[src/rtl/upsample_2x_pkg.sv]
// Shared definitions for the 2x2 nearest-neighbour unpooling stage.
// Pixel/line defaults match the max-pooling stage so both ends of the pipeline agree.
package upsample_2x_pkg;

    localparam int DEF_DATA_W = 16;
    localparam int DEF_LINE_W = 16;

    typedef enum logic [2:0] {
        IDLE   = 3'b001,
        FILL   = 3'b010,
        REPLAY = 3'b100
    } state_t;

endpackage

[src/rtl/upsample_line_buf.sv]
// One-line pixel store with synchronous write and synchronous 1-cycle read.
// rdata holds its value on cycles without a read.
module upsample_line_buf #(
    parameter int DATA_W = 16,
    parameter int ADDR_W = 5
) (
    input  logic              clk,
    input  logic              en,
    input  logic              wen,
    input  logic [ADDR_W-1:0] addr,
    input  logic [DATA_W-1:0] wdata,
    output logic [DATA_W-1:0] rdata
);

    // Sized to the full address space so every address is in range.
    logic [DATA_W-1:0] mem [2**ADDR_W];

    always_ff @(posedge clk) begin
        if (en) begin
            if (wen) begin
                mem[addr] <= wdata;
            end else begin
                rdata <= mem[addr];
            end
        end
    end

endmodule

[src/rtl/upsample_2x.sv]
// 2x2 nearest-neighbour unpooling: each pixel is emitted twice, each line twice.
// Handshake: a pixel is taken on any cycle where in_valid and in_ready are both high; the output side has no backpressure.
module upsample_2x
    import upsample_2x_pkg::*;
#(
    parameter int DATA_W = DEF_DATA_W,
    parameter int LINE_W = DEF_LINE_W,
    parameter int ADDR_W = 5
) (
    input  logic              clk,
    input  logic              rst,
    input  logic              in_valid,
    output logic              in_ready,
    input  logic [DATA_W-1:0] sig_layer,
    input  logic              frame_start_in,
    input  logic              line_start_in,
    input  logic              frame_end_in,
    output logic [DATA_W-1:0] up_layer,
    output logic              valid,
    output logic              frame_start_out,
    output logic              line_start_out,
    output logic              frame_end_out,
    output logic [2:0]        state_dbg
);

    localparam logic [ADDR_W-1:0] LAST = ADDR_W'(LINE_W - 1);

    state_t            state_q, state_n;
    logic [ADDR_W-1:0] col_q, col_n, raddr_q, raddr_n;
    logic              dup_q, dup_n, fe_latch_q, fe_latch_n, last_q, last_n;
    logic [DATA_W-1:0] up_n;
    logic              valid_n, fs_n, ls_n, fe_n, ready_n;
    logic              buf_en, buf_wen;
    logic [ADDR_W-1:0] buf_addr;
    logic [DATA_W-1:0] rdata;
    logic              accept;
    logic              unused_line_start;

    // Line position comes from col, so the incoming line marker carries no information.
    assign unused_line_start = line_start_in;
    assign accept            = in_valid & in_ready;
    assign state_dbg         = state_q;

    upsample_line_buf #(
        .DATA_W(DATA_W),
        .ADDR_W(ADDR_W)
    ) u_line_buf (
        .clk  (clk),
        .en   (buf_en),
        .wen  (buf_wen),
        .addr (buf_addr),
        .wdata(sig_layer),
        .rdata(rdata)
    );

    always_comb begin
        state_n    = state_q;
        col_n      = col_q;
        raddr_n    = raddr_q;
        dup_n      = dup_q;
        fe_latch_n = fe_latch_q;
        last_n     = last_q;
        up_n       = up_layer;
        valid_n    = 1'b0;
        fs_n       = 1'b0;
        ls_n       = 1'b0;
        fe_n       = 1'b0;
        buf_en     = 1'b0;
        buf_wen    = 1'b0;
        buf_addr   = col_q;
        ready_n    = 1'b0;

        case (state_q)
            IDLE: begin
                if (accept && frame_start_in) begin
                    buf_en     = 1'b1;
                    buf_wen    = 1'b1;
                    buf_addr   = '0;
                    up_n       = sig_layer;
                    valid_n    = 1'b1;
                    dup_n      = 1'b0;
                    fs_n       = 1'b1;
                    ls_n       = 1'b1;
                    col_n      = ADDR_W'(1);
                    last_n     = 1'b0;
                    fe_latch_n = frame_end_in;
                    state_n    = FILL;
                end
            end
            FILL: begin
                if (accept) begin
                    buf_en     = 1'b1;
                    buf_wen    = 1'b1;
                    up_n       = sig_layer;
                    valid_n    = 1'b1;
                    dup_n      = 1'b0;
                    ls_n       = (col_q == '0);
                    fe_latch_n = fe_latch_q | frame_end_in;
                    if (col_q == LAST) begin
                        col_n  = '0;
                        last_n = 1'b1;
                    end else begin
                        col_n = col_q + 1'b1;
                    end
                end else if (valid && !dup_q) begin
                    valid_n = 1'b1;
                    dup_n   = 1'b1;
                    if (last_q) begin
                        // Prefetch entry 0 so REPLAY starts without a bubble.
                        state_n  = REPLAY;
                        raddr_n  = '0;
                        buf_en   = 1'b1;
                        buf_addr = '0;
                    end
                end
            end
            REPLAY: begin
                // dup_q is the copy on the output now; the next copy is its inverse.
                up_n    = rdata;
                valid_n = 1'b1;
                dup_n   = ~dup_q;
                ls_n    = (raddr_q == '0) && dup_q;
                if (!dup_q) begin
                    if (raddr_q == LAST) begin
                        fe_n       = fe_latch_q;
                        fe_latch_n = 1'b0;
                        last_n     = 1'b0;
                        col_n      = '0;
                        state_n    = fe_latch_q ? IDLE : FILL;
                    end else begin
                        raddr_n  = raddr_q + 1'b1;
                        buf_en   = 1'b1;
                        buf_addr = raddr_q + 1'b1;
                    end
                end
            end
            default: state_n = IDLE;
        endcase

        case (state_n)
            IDLE:    ready_n = 1'b1;
            FILL:    ready_n = ~(valid_n & ~dup_n) & ~last_n;
            default: ready_n = 1'b0;
        endcase
    end

    always_ff @(posedge clk) begin
        if (rst) begin
            state_q         <= IDLE;
            col_q           <= '0;
            raddr_q         <= '0;
            dup_q           <= 1'b0;
            fe_latch_q      <= 1'b0;
            last_q          <= 1'b0;
            up_layer        <= '0;
            valid           <= 1'b0;
            frame_start_out <= 1'b0;
            line_start_out  <= 1'b0;
            frame_end_out   <= 1'b0;
            in_ready        <= 1'b0;
        end else begin
            state_q         <= state_n;
            col_q           <= col_n;
            raddr_q         <= raddr_n;
            dup_q           <= dup_n;
            fe_latch_q      <= fe_latch_n;
            last_q          <= last_n;
            up_layer        <= up_n;
            valid           <= valid_n;
            frame_start_out <= fs_n;
            line_start_out  <= ls_n;
            frame_end_out   <= fe_n;
            in_ready        <= ready_n;
        end
    end

endmodule

[config.mk]
export PLATFORM = ihp-sg13g2
export DESIGN_NAME = upsample_2x
export DESIGN_NICKNAME = d
export VERILOG_FILES = /design/src/rtl/upsample_2x_pkg.sv /design/src/rtl/upsample_line_buf.sv /design/src/rtl/upsample_2x.sv
export SDC_FILE = /design/constraint.sdc
export NUM_CORES = 1
export LEC_CHECK = 0
export ABC_AREA = 1
export BUFFER_PORTS_ARGS = -buffer_cell sg13g2_buf_4
export CORE_MARGIN = 20
export CORE_UTILIZATION = 45
export DETAILED_ROUTE_END_ITERATION = 6
export SETUP_SLACK_MARGIN = 0.5
export SYNTH_ARGS = -nofsm -noshare
export SYNTH_HDL_FRONTEND = slang
export SYNTH_SLANG_ARGS = --single-unit
[constraint.sdc]
create_clock -name clk -period 1.7 [get_ports clk]
set_clock_uncertainty 0.05 [all_clocks]
set_input_delay 0.085 -clock clk [delete_from_list [all_inputs] [get_ports clk]]
set_output_delay 0.085 -clock clk [all_outputs]
set_load 0.02 [all_outputs]
==> flow_summary.yaml, run 1 <==
outcome:
  outcome: "finished, violations left"
  failed_checks: "max-fanout violations, negative setup slack"
die:
  pin_count: 46
  start_util: 0.455
  die_w_um: 384
  dieArea_sq_um: 147000
  rows: 90
  core-area_sq_um: 117000
  taps: 0
  die_y_um: 384
clock_tree:
  cts_buffers: 88
  cts_tree: "built"
  clock_sinks: 565
  clkLatencyLatePin_ps: 340
  cts_max_level: 4
  root_buffer: "buf_16"
  clk_pin_slew_ps: 20
  clockBufferDepth: 3
drt:
  wl_metal3_mm: 53.1
  routed_wl_mm: 122
  antenna_left: 0
  dr_total_vias: 24455
  firstDrtPassIters: 5
  routed-wl-metal4_mm: 5.22
  top_layer_used: "Metal5"
  drc: 0
  viasPerCell: 5.52
  metal2_length_mm: 64.0
  drt_iter0_markers: 1301
  routedWlPerCell_um: 27.6
grt:
  overflow: 0
  track_usage: 0.103
  grt_pass1_wl_mm: 175
  antenna_found_initial: 0
  grt_pass1_vias: 24065
  grt_max_degree: 17
yosys:
  avgSynthCellArea_sq_um: 16.4
  synth_cell_types: 29
  synth_seq_area_share: 0.520
  syn_area_sq_um: 53200
  postSynthCellCount: 3242
  synth_top_area_cell: "dfrbpq_1"
  ys_warn_count: 1
  yosys_register_bits: 565
  synthTopCellsByArea: "dfrbpq_1 52%, nand2_1 13%, o21ai_1 9.1%, buf_8 5.4%, nor2_1 3.3%"
  synth_top_area_frac: 0.520
worst_hold_path:
  worstHoldPathType: "in -> reg"
final_layout:
  syn2layout_area_growth_pct: 34.7
  drive_gt1_frac: 0.269
  seq_area_sq_um: 27700
  multi_input_area_sq_um: 20800
  fillers: 5742
  design_area_sq_um: 71700
  diodes: 0
  nets: 4442
power_and_ir_drop:
  leakage_nw: 3450
  ir_drop_mv: 20.5
  p_per_area_nw_per_um2: 450
  power_mw: 32.2
place:
  post-dp-hpwl_mm: 88.9
  post_dp_cell_area_sq_um: 59900
  gp_congestion: 0.479
  pre_cts_ws_ps: -514
  portBuffers: 44
timing:
  setup_viol: 532
  max_freq_mhz: 436
  finalCritPeriodShare: 1.35
  period_minus_slack_ps: 2290
  maxSlewViolCount: 0
  relSlewSlack: 0.782
  hold_violations: 0
  final.setup.worst_slack_ps: -594
  drv_fanout: 1
  tightest_slew_ps: 547
  rsz0062_at_grt: "true"
  whs_ps: 170
setup_path:
  start_kind: "flop"
  cp.arrival_ps: 2460
  required_ps: 1870
  cp_max_fo: 4
  setup.worst_path.end_class: "flop"
  critPathKind: "reg -> reg"
flow_run:
  drv_cap: 0
## critical path: stages (launching register included)
cell and delay [ps]:
dfrbpq_2 200, inv_2 40, nand3_1 80, buf_1 90, buf_2 70, buf_2 70, buf_1 60, buf_1 70
buf_1 70, buf_1 70, buf_1 60, buf_1 60, buf_1 60, buf_1 60, buf_1 70, buf_2 80
buf_2 70, buf_1 60, buf_1 60, buf_1 60, buf_1 60, buf_1 60, o21ai_1 140, buf_1 130
nor3_2 40, nand2b_1 120, a21oi_2 100, nor2_2 30
## placed cells by master (no fill, tap or decap)
cell / count
nand2_2: 335
dfrbpq_1: 560
buf_8: 210
nor2b_1: 118
nor3_1: 7
nand2b_1: 2
nor2_1: 151
buf_1: 285
dlygate4sd3_1: 19
nor4_1: 2
nor2_2: 162
a21o_1: 1
buf_2: 95
inv_1: 51
inv_2: 4
nor3_2: 2
tiehi: 565
buf_4: 99
nand2_1: 730
and2_1: 1
o21ai_1: 535
inv_8: 5
inv_4: 6
a22oi_1: 33
nand3b_1: 2
nor2b_2: 43
nand3_1: 113
a21oi_1: 63
buf_16: 198
inv_16: 2
nand4_1: 1
a21oi_2: 23
dfrbpq_2: 5
## synth_stat cells
library cell and number:
buf_8 121, buf_2 4, nand2_2 128, inv_4 7, a21o_1 1, nand2b_1 2, nand4_1 1, nand3b_1 2
nor2_2 70, tiehi 1, nand3_1 113, nor2b_2 32, inv_1 52, a21oi_1 75, buf_16 26, o21ai_1 535
buf_1 64, inv_2 6, nor2_1 243, nor2b_1 129, buf_4 69, and2_1 1, a22oi_1 33, nor3_1 9
dfrbpq_1 565, a21oi_2 11, inv_8 3, nand2_1 937, nor4_1 2
## cell families (layout without fill, tap and decap cells)
group | count (synthesis) | after routing | share of synthesized area
buffers and inverters | 352 | 974 | 0.113
flip-flops | 565 | 565 | 0.520
other | 1 | 565 | 0.000136
AO/OA/AOI/OAI | 655 | 655 | 0.114
AND/OR/NAND/NOR | 1669 | 1669 | 0.253
## registers in the layout (all words and copies together) (netlist names), 3 cells and up
register          flops
state_dbg             3
col_q                 5
raddr_q               5
up_layer             16
u_line_buf.rdata     16
u_line_buf.mem      512
## path summary, 6_finish.rpt
check	from	to	slack [ps]	cells past startpoint
worst max-delay path	state_dbg[0]	in_ready	-590	27
worst min-delay path	in_valid	state_dbg[2]	170	7
worst max register to register	state_dbg[0]	in_ready	-590	27
worst min register to register	u_line_buf.mem[7][10]	u_line_buf.mem[7][10]	230	2
## cell type report
| cell class | count | area share |
|---|---|---|
| inverter | 68 | 0.00742 |
| tie | 565 | 0.0572 |
| clock buffer | 98 | 0.0617 |
| sequential | 565 | 0.386 |
| timing repair buffer | 808 | 0.198 |
| multi-input combinational | 2324 | 0.290 |
## what timing repair did
action                                  in CTS  in global routing
setup buffers                               76                 69
gates resized for setup                    174                499
pin swaps                                   47                124
hold buffers                                19                  0
endpoints found under the setup margin     559                563
endpoints found under the hold margin       31                  0
## where the power goes
group	switching, mW	internal (mW)
logic	0.838	0.517
clock network	4.18	8.32
registers	0.0883	18.3
total	5.10	27.1
## stage by stage
stage,cells,TNS [ps],utilization
detailed placement,4166,-223470,0.512
floorplan,3806,-263,-
global route,4428,-291480,0.613
CTS,4359,-169860,0.570
finish,4428,-216000,0.613
global placement,4166,-211110,0.512
## metal layers
layer	vias to the layer above	global-route usage
Metal5	-	0
Metal4	4	0.00292
Metal3	678	0.170
Metal2	11057	0.246
Metal1	12716	-
Power figures use the tool's default switching activity.
==> run 2: changes to the inputs <==
- GPL_ROUTABILITY_DRIVEN: unset -> 0
- SETUP_SLACK_MARGIN: 0.5 -> 0.02
- TNS_END_PERCENT: unset -> 50
==> run 2 against run 1 <==
Effect of this change: the flow still finishes with violations (max-fanout violations, negative setup slack); register-to-register slack worse by 30 ps; maximum frequency is 1.4% lower; total power is 0.44% higher; clock power hardly changed; final cell count is 0.56% higher; non-clock buffer count is 25 higher; core utilization is 0.19 points lower; critical path depth is 4 lower; highest routed layer is now Metal4; via count is 0.47% higher; sequential cell count stayed put; largest power group unchanged; hold slack better by 8.9 ps.
==> flow_summary.yaml, run 2 (synthesis gave the netlist of run 1 again) <==
drt:
  viasPerCell: 5.52
  drt_iter0_markers: 1352
  firstDrtPassIters: 7
  routedWlPerCell_um: 27.6
  drc: 0
  routed_wl_mm: 123
  antenna_left: 0
  dr_total_vias: 24569
final_layout:
  largest_register_ffs: 512
  top_register: "u_line_buf.mem"
  drive_gt1_frac: 0.252
  layout_commonest_cell: "nand2_1"
  nets: 4467
  mostFrequentLayoutCells: "761 x nand2_1, 565 x tiehi, 560 x dfrbpq_1"
  diodes: 0
  syn2layout_area_growth_pct: 34.3
  top_regs: "u_line_buf.mem x512, u_line_buf.rdata x16, up_layer x16"
  design_area_sq_um: 71500
  stdcell_count: 4453
clock_tree:
  cts_max_level: 4
  clk_pin_slew_ps: 30
  clockBufferDepth: 3
  clkLatencyLatePin_ps: 370
  cts_tree: "built"
  clock_sinks: 565
  cts_buffers: 88
  root_buffer: "buf_16"
place:
  post_dp_cell_area_sq_um: 60200
  dp.cells: 4181
  post-dp-hpwl_mm: 89.9
  portBuffers: 44
timing:
  whs_ps: 179
  hold_violations: 0
  final.setup.worst_slack_ps: -628
  relSlewSlack: 0.791
  drv_fanout: 1
  finalCritPeriodShare: 1.37
  period_minus_slack_ps: 2330
  setup_viol: 540
  max_freq_mhz: 430
  tightest_slew_ps: 525
  timing.setup.tns_ps: -216240
  maxSlewViolCount: 0
  rsz0062_at_grt: "true"
power_and_ir_drop:
  p_per_area_nw_per_um2: 453
  ir_drop_mv: 12.3
  leakage_nw: 3440
outcome:
  failed_checks: "max-fanout violations, negative setup slack"
  outcome: "finished, violations left"
grt:
  track_usage: 0.106
  grt_pass1_vias: 24240
  overflow: 0
  antenna_found_initial: 0
  grt_pass1_wl_mm: 179
  grt_max_degree: 17
die:
  start_util: 0.455
  dieArea_sq_um: 147000
  pin_count: 46
  die_w_um: 384
  rows: 90
  taps: 0
  core-area_sq_um: 117000
  die_y_um: 384
setup_path:
  cp_max_fo: 7
  setup.worst_path.end_class: "flop"
  cp.arrival_ps: 2530
  start_kind: "flop"
  critPathKind: "reg -> reg"
  required_ps: 1900
flow_run:
  drv_cap: 0
worst_hold_path:
  worstHoldPathType: "in -> reg"
[run 2: cell count changes in the layout (fill, tap and decap cells not counted), sizes merged]
cell  before  now
buf      887  912
[run 2: path summary, 6_finish.rpt]
check,from,to,slack [ps],cells after the start
worst max-delay path,state_dbg[0],u_line_buf.rdata[4],-630,23
worst min-delay path,frame_start_in,state_dbg[0],180,7
worst max register to register,state_dbg[0],u_line_buf.rdata[4],-630,23
worst min register to register,u_line_buf.mem[8][0],u_line_buf.mem[8][0],230,2
[run 2: where the power goes]
part | internal (mW) | switching [mW]
clock | 8.32 | 4.20
sequential | 18.3 | 0.0900
combinational | 0.582 | 0.893
[run 2: what timing repair did]
item                       CTS  global route
setup endpoints to repair  529           551
pin swaps                   66            99
hold endpoints to repair    33             0
setup buffers               86            99
resized for setup          310           317
hold buffers                19             0
[run 2: critical path: stages, from the launching register on]
cell      delay [ps]
dfrbpq_2         190
buf_2             90
inv_2             30
nand3_1          130
buf_2            130
nor2_2            80
nor2_2            50
nand2_2           60
buf_1             90
nand2_2           50
nand2_2           80
buf_8             90
nor2_2            40
buf_2             80
buf_8             90
buf_2             80
buf_8             70
buf_2             70
buf_1             90
a22oi_1          180
a21oi_2          170
nor2_2            80
nor2b_2          110
nor2b_2           30
[run 2: layout make-up]
| cell class | instances | area, sq um |
|---|---|---|
| tie | 565 | 4100 |
| fill | 5845 | 45400 |
| clock buffer | 98 | 4420 |
| inverter | 68 | 492 |
| timing repair buffer | 833 | 14200 |
| sequential | 565 | 27700 |
| multi-input combinational | 2324 | 20500 |
[run 2: stage by stage]
stage,worst slack [ps],utilization,power (mW)
after floorplan,-26.3,-,19.3
after global placement,-643,0.514,19.8
after detailed placement,-676,0.515,19.8
after CTS,-436,0.584,32.3
after global routing,-726,0.611,33.1
final,-628,0.611,32.4
[run 2: metal layers]
layer | routed length (um) | global-route usage | vias to the layer above
Metal5 | 0 | 0 | -
Metal4 | 4600 | 0.00187 | 0
Metal3 | 54200 | 0.172 | 605
Metal2 | 64100 | 0.256 | 11219
Metal1 | - | - | 12745
==> run 3: changes to the inputs <==
- PLACE_DENSITY: unset -> 0.63
==> run 3 against run 2 <==
Effect of this change: die area did not move; hold slack better by 4.8 ps; maximum frequency grew 3.3%; count of clock-buffer cells in the layout unchanged; critical path type unchanged; global-route usage hardly changed; routed wire length is 1.0% lower; the run still ends with max-fanout violations, negative setup slack unresolved; sequential power is essentially flat; register-to-register slack improved by 70 ps; setup slack improved by 74 ps; first-iteration DRC count rose by 1.3%; highest routed layer is now Metal5.
==> flow_summary.yaml, run 3 (synthesis gave the netlist of run 1 again) <==
grt:
  track_usage: 0.105
  grt_pass1_vias: 23953
  grt_max_degree: 17
  overflow: 0
  grt_pass1_wl_mm: 178
  antenna_found_initial: 0
final_layout:
  fillers: 6221
  syn2layout_area_growth_pct: 27.0
  layout_commonest_cell: "nand2_1"
  top_regs: "u_line_buf.mem x512, u_line_buf.rdata x16, up_layer x16"
  top_register: "u_line_buf.mem"
  design_area_sq_um: 67600
  diodes: 0
  mostFrequentLayoutCells: "851 x nand2_1, 565 x tiehi, 560 x dfrbpq_1"
  stdcell_count: 4380
  nets: 4394
  largest_register_ffs: 512
  drive_gt1_frac: 0.231
drt:
  drc: 0
  viasPerCell: 5.55
  dr_total_vias: 24324
  firstDrtPassIters: 5
  drt_iter0_markers: 1369
  routedWlPerCell_um: 27.8
  antenna_left: 0
  routed_wl_mm: 122
clock_tree:
  clk_pin_slew_ps: 30
  clockBufferDepth: 3
  root_buffer: "buf_16"
  clock_sinks: 565
  cts_tree: "built"
  cts_max_level: 4
  clkLatencyLatePin_ps: 340
  cts_buffers: 88
power_and_ir_drop:
  p_sw_frac: 0.160
  combPwrFrac: 0.043
  p_clk_frac: 0.388
  seqPwrFrac: 0.569
  ir_drop_mv: 21.4
  leakage_nw: 3560
  p_per_area_nw_per_um2: 478
  p_switching_mw: 5.17
  intPower_mw: 27.2
setup_path:
  crit_buf_inv: 9
  ff2ff_path_depth: 24
  required_ps: 1880
  cp_common_cell: "nor2_2"
  cp.arrival_ps: 2430
  cp_cell_sequence: "inv_4 -> nand3_1 -> buf_2 -> nor2_2 -> nor2_2 -> nand2_2 -> buf_8 -> nand2_2 -> nand2_2 -> buf_1 -> nor2_2 -> buf_8 -> buf_16 -> buf_16 -> buf_1 -> buf_8 -> nand2_1 -> nand2_2 -> nor2_2 -> nor2_2 -> nor2_2 -> nand3_1 -> nor2b_2 -> nor2b_2"
  rr_endpoint: "u_line_buf.rdata[7]"
  worst_path_largest_cell_delay_ps: 200
  r2r_setup_slack_ps: -550
  setup.worst_path.end_class: "flop"
  start_kind: "flop"
  critPathSlowestCell: "dfrbpq_2"
  cp_top_family: "simple AND/OR/NAND/NOR gates"
  critPathKind: "reg -> reg"
  cp-startpoint: "state_dbg[2]"
  r2r_start: "state_dbg[2]"
  cp_max_fo: 6
worst_hold_path:
  worstHoldPathType: "in -> reg"
  holdPathEnd: "dup_q"
  hold_depth: 7
  hp-start: "in_valid"
timing:
  relSlewSlack: 0.795
  final.setup.worst_slack_ps: -554
  tightest_slew_ps: 513
  max_freq_mhz: 444
  rsz0062_at_grt: "true"
  drv_fanout: 1
  setup_viol: 534
  period_minus_slack_ps: 2250
  hold_violations: 0
  maxSlewViolCount: 0
  finalCritPeriodShare: 1.33
place:
  portBuffers: 44
  post-dp-hpwl_mm: 92.5
  pre_cts_ws_ps: -722
  dp.cells: 4159
  post_dp_cell_area_sq_um: 59700
die:
  die_w_um: 384
  die_y_um: 384
  dieArea_sq_um: 147000
  rows: 90
  pin_count: 46
  taps: 0
  start_util: 0.455
  core-area_sq_um: 117000
outcome:
  failed_checks: "max-fanout violations, negative setup slack"
  outcome: "finished, violations left"
flow_run:
  drv_cap: 0
run 3: what timing repair did:
item	in CTS	in global routing
setup endpoints to repair	529	547
endpoints found under the hold margin	23	0
setup buffers	86	28
hold buffers	20	0
pin swaps	83	43
gates resized for setup	278	68
run 3: per-stage QoR:
| stage | util | power (mW) | hold slack [ps] | setup TNS [ps] |
|---|---|---|---|---|
| finish | 0.578 | 32.3 | 183 | -215350 |
| global route | 0.578 | 33.0 | 133 | -271810 |
| CTS | 0.573 | 32.3 | 84.1 | -160970 |
| detailed placement | 0.511 | 19.7 | 228 | -211460 |
| global placement | 0.511 | 19.7 | 223 | -207720 |
| floorplan | - | 19.3 | 157 | -263 |
run 3: layer usage:
metal   track usage  wire length [um]  vias up
Metal1            -                 -    12592
Metal2        0.251             62500    11174
Metal3        0.176             55100      550
Metal4      0.00193              3930        8
Metal5            0                36        -
run 3: power by group through the flow:
| stage | combinational [mW] | clock [mW] | sequential, mW |
|---|---|---|---|
| floorplan | 0.755 | 0 | 18.5 |
| global placement | 1.20 | 0 | 18.5 |
| detailed placement | 1.21 | 0 | 18.5 |
| CTS | 1.33 | 12.6 | 18.4 |
| global route | 1.52 | 13.1 | 18.4 |
| finish | 1.39 | 12.5 | 18.4 |
run 3: how the worst max path moves through the flow:
stage | end | slack, ps | cells past startpoint
4_1_cts | u_line_buf.rdata[15] | -500 | 21
2_1_floorplan | u_line_buf.rdata[8] | -30 | 19
6_report | u_line_buf.rdata[7] | -550 | 24
3_5_place_dp | u_line_buf.rdata[15] | -720 | 20
5_1_grt | u_line_buf.rdata[15] | -680 | 22
3_3_place_gp | u_line_buf.rdata[15] | -750 | 18
run 3: layout make-up:
type	count	area, sq um	share of cell area
repair buffers	760	10700	0.158
inverters	68	492	0.00727
clock buffers	98	4420	0.0654
tie cells	565	4100	0.0606
multi-input cells	2324	20300	0.300
flip-flops and latches	565	27700	0.409
run 3: worst reg2reg max path, stage by stage, from the launching register on:
cell	delay, ps
dfrbpq_2	200
inv_4	30
nand3_1	130
buf_2	120
nor2_2	70
nor2_2	40
nand2_2	40
buf_8	90
nand2_2	50
nand2_2	50
buf_1	80
nor2_2	60
buf_8	120
buf_16	90
buf_16	70
buf_1	120
buf_8	100
nand2_1	40
nand2_2	50
nor2_2	100
nor2_2	70
nor2_2	50
nand3_1	190
nor2b_2	90
nor2b_2	40
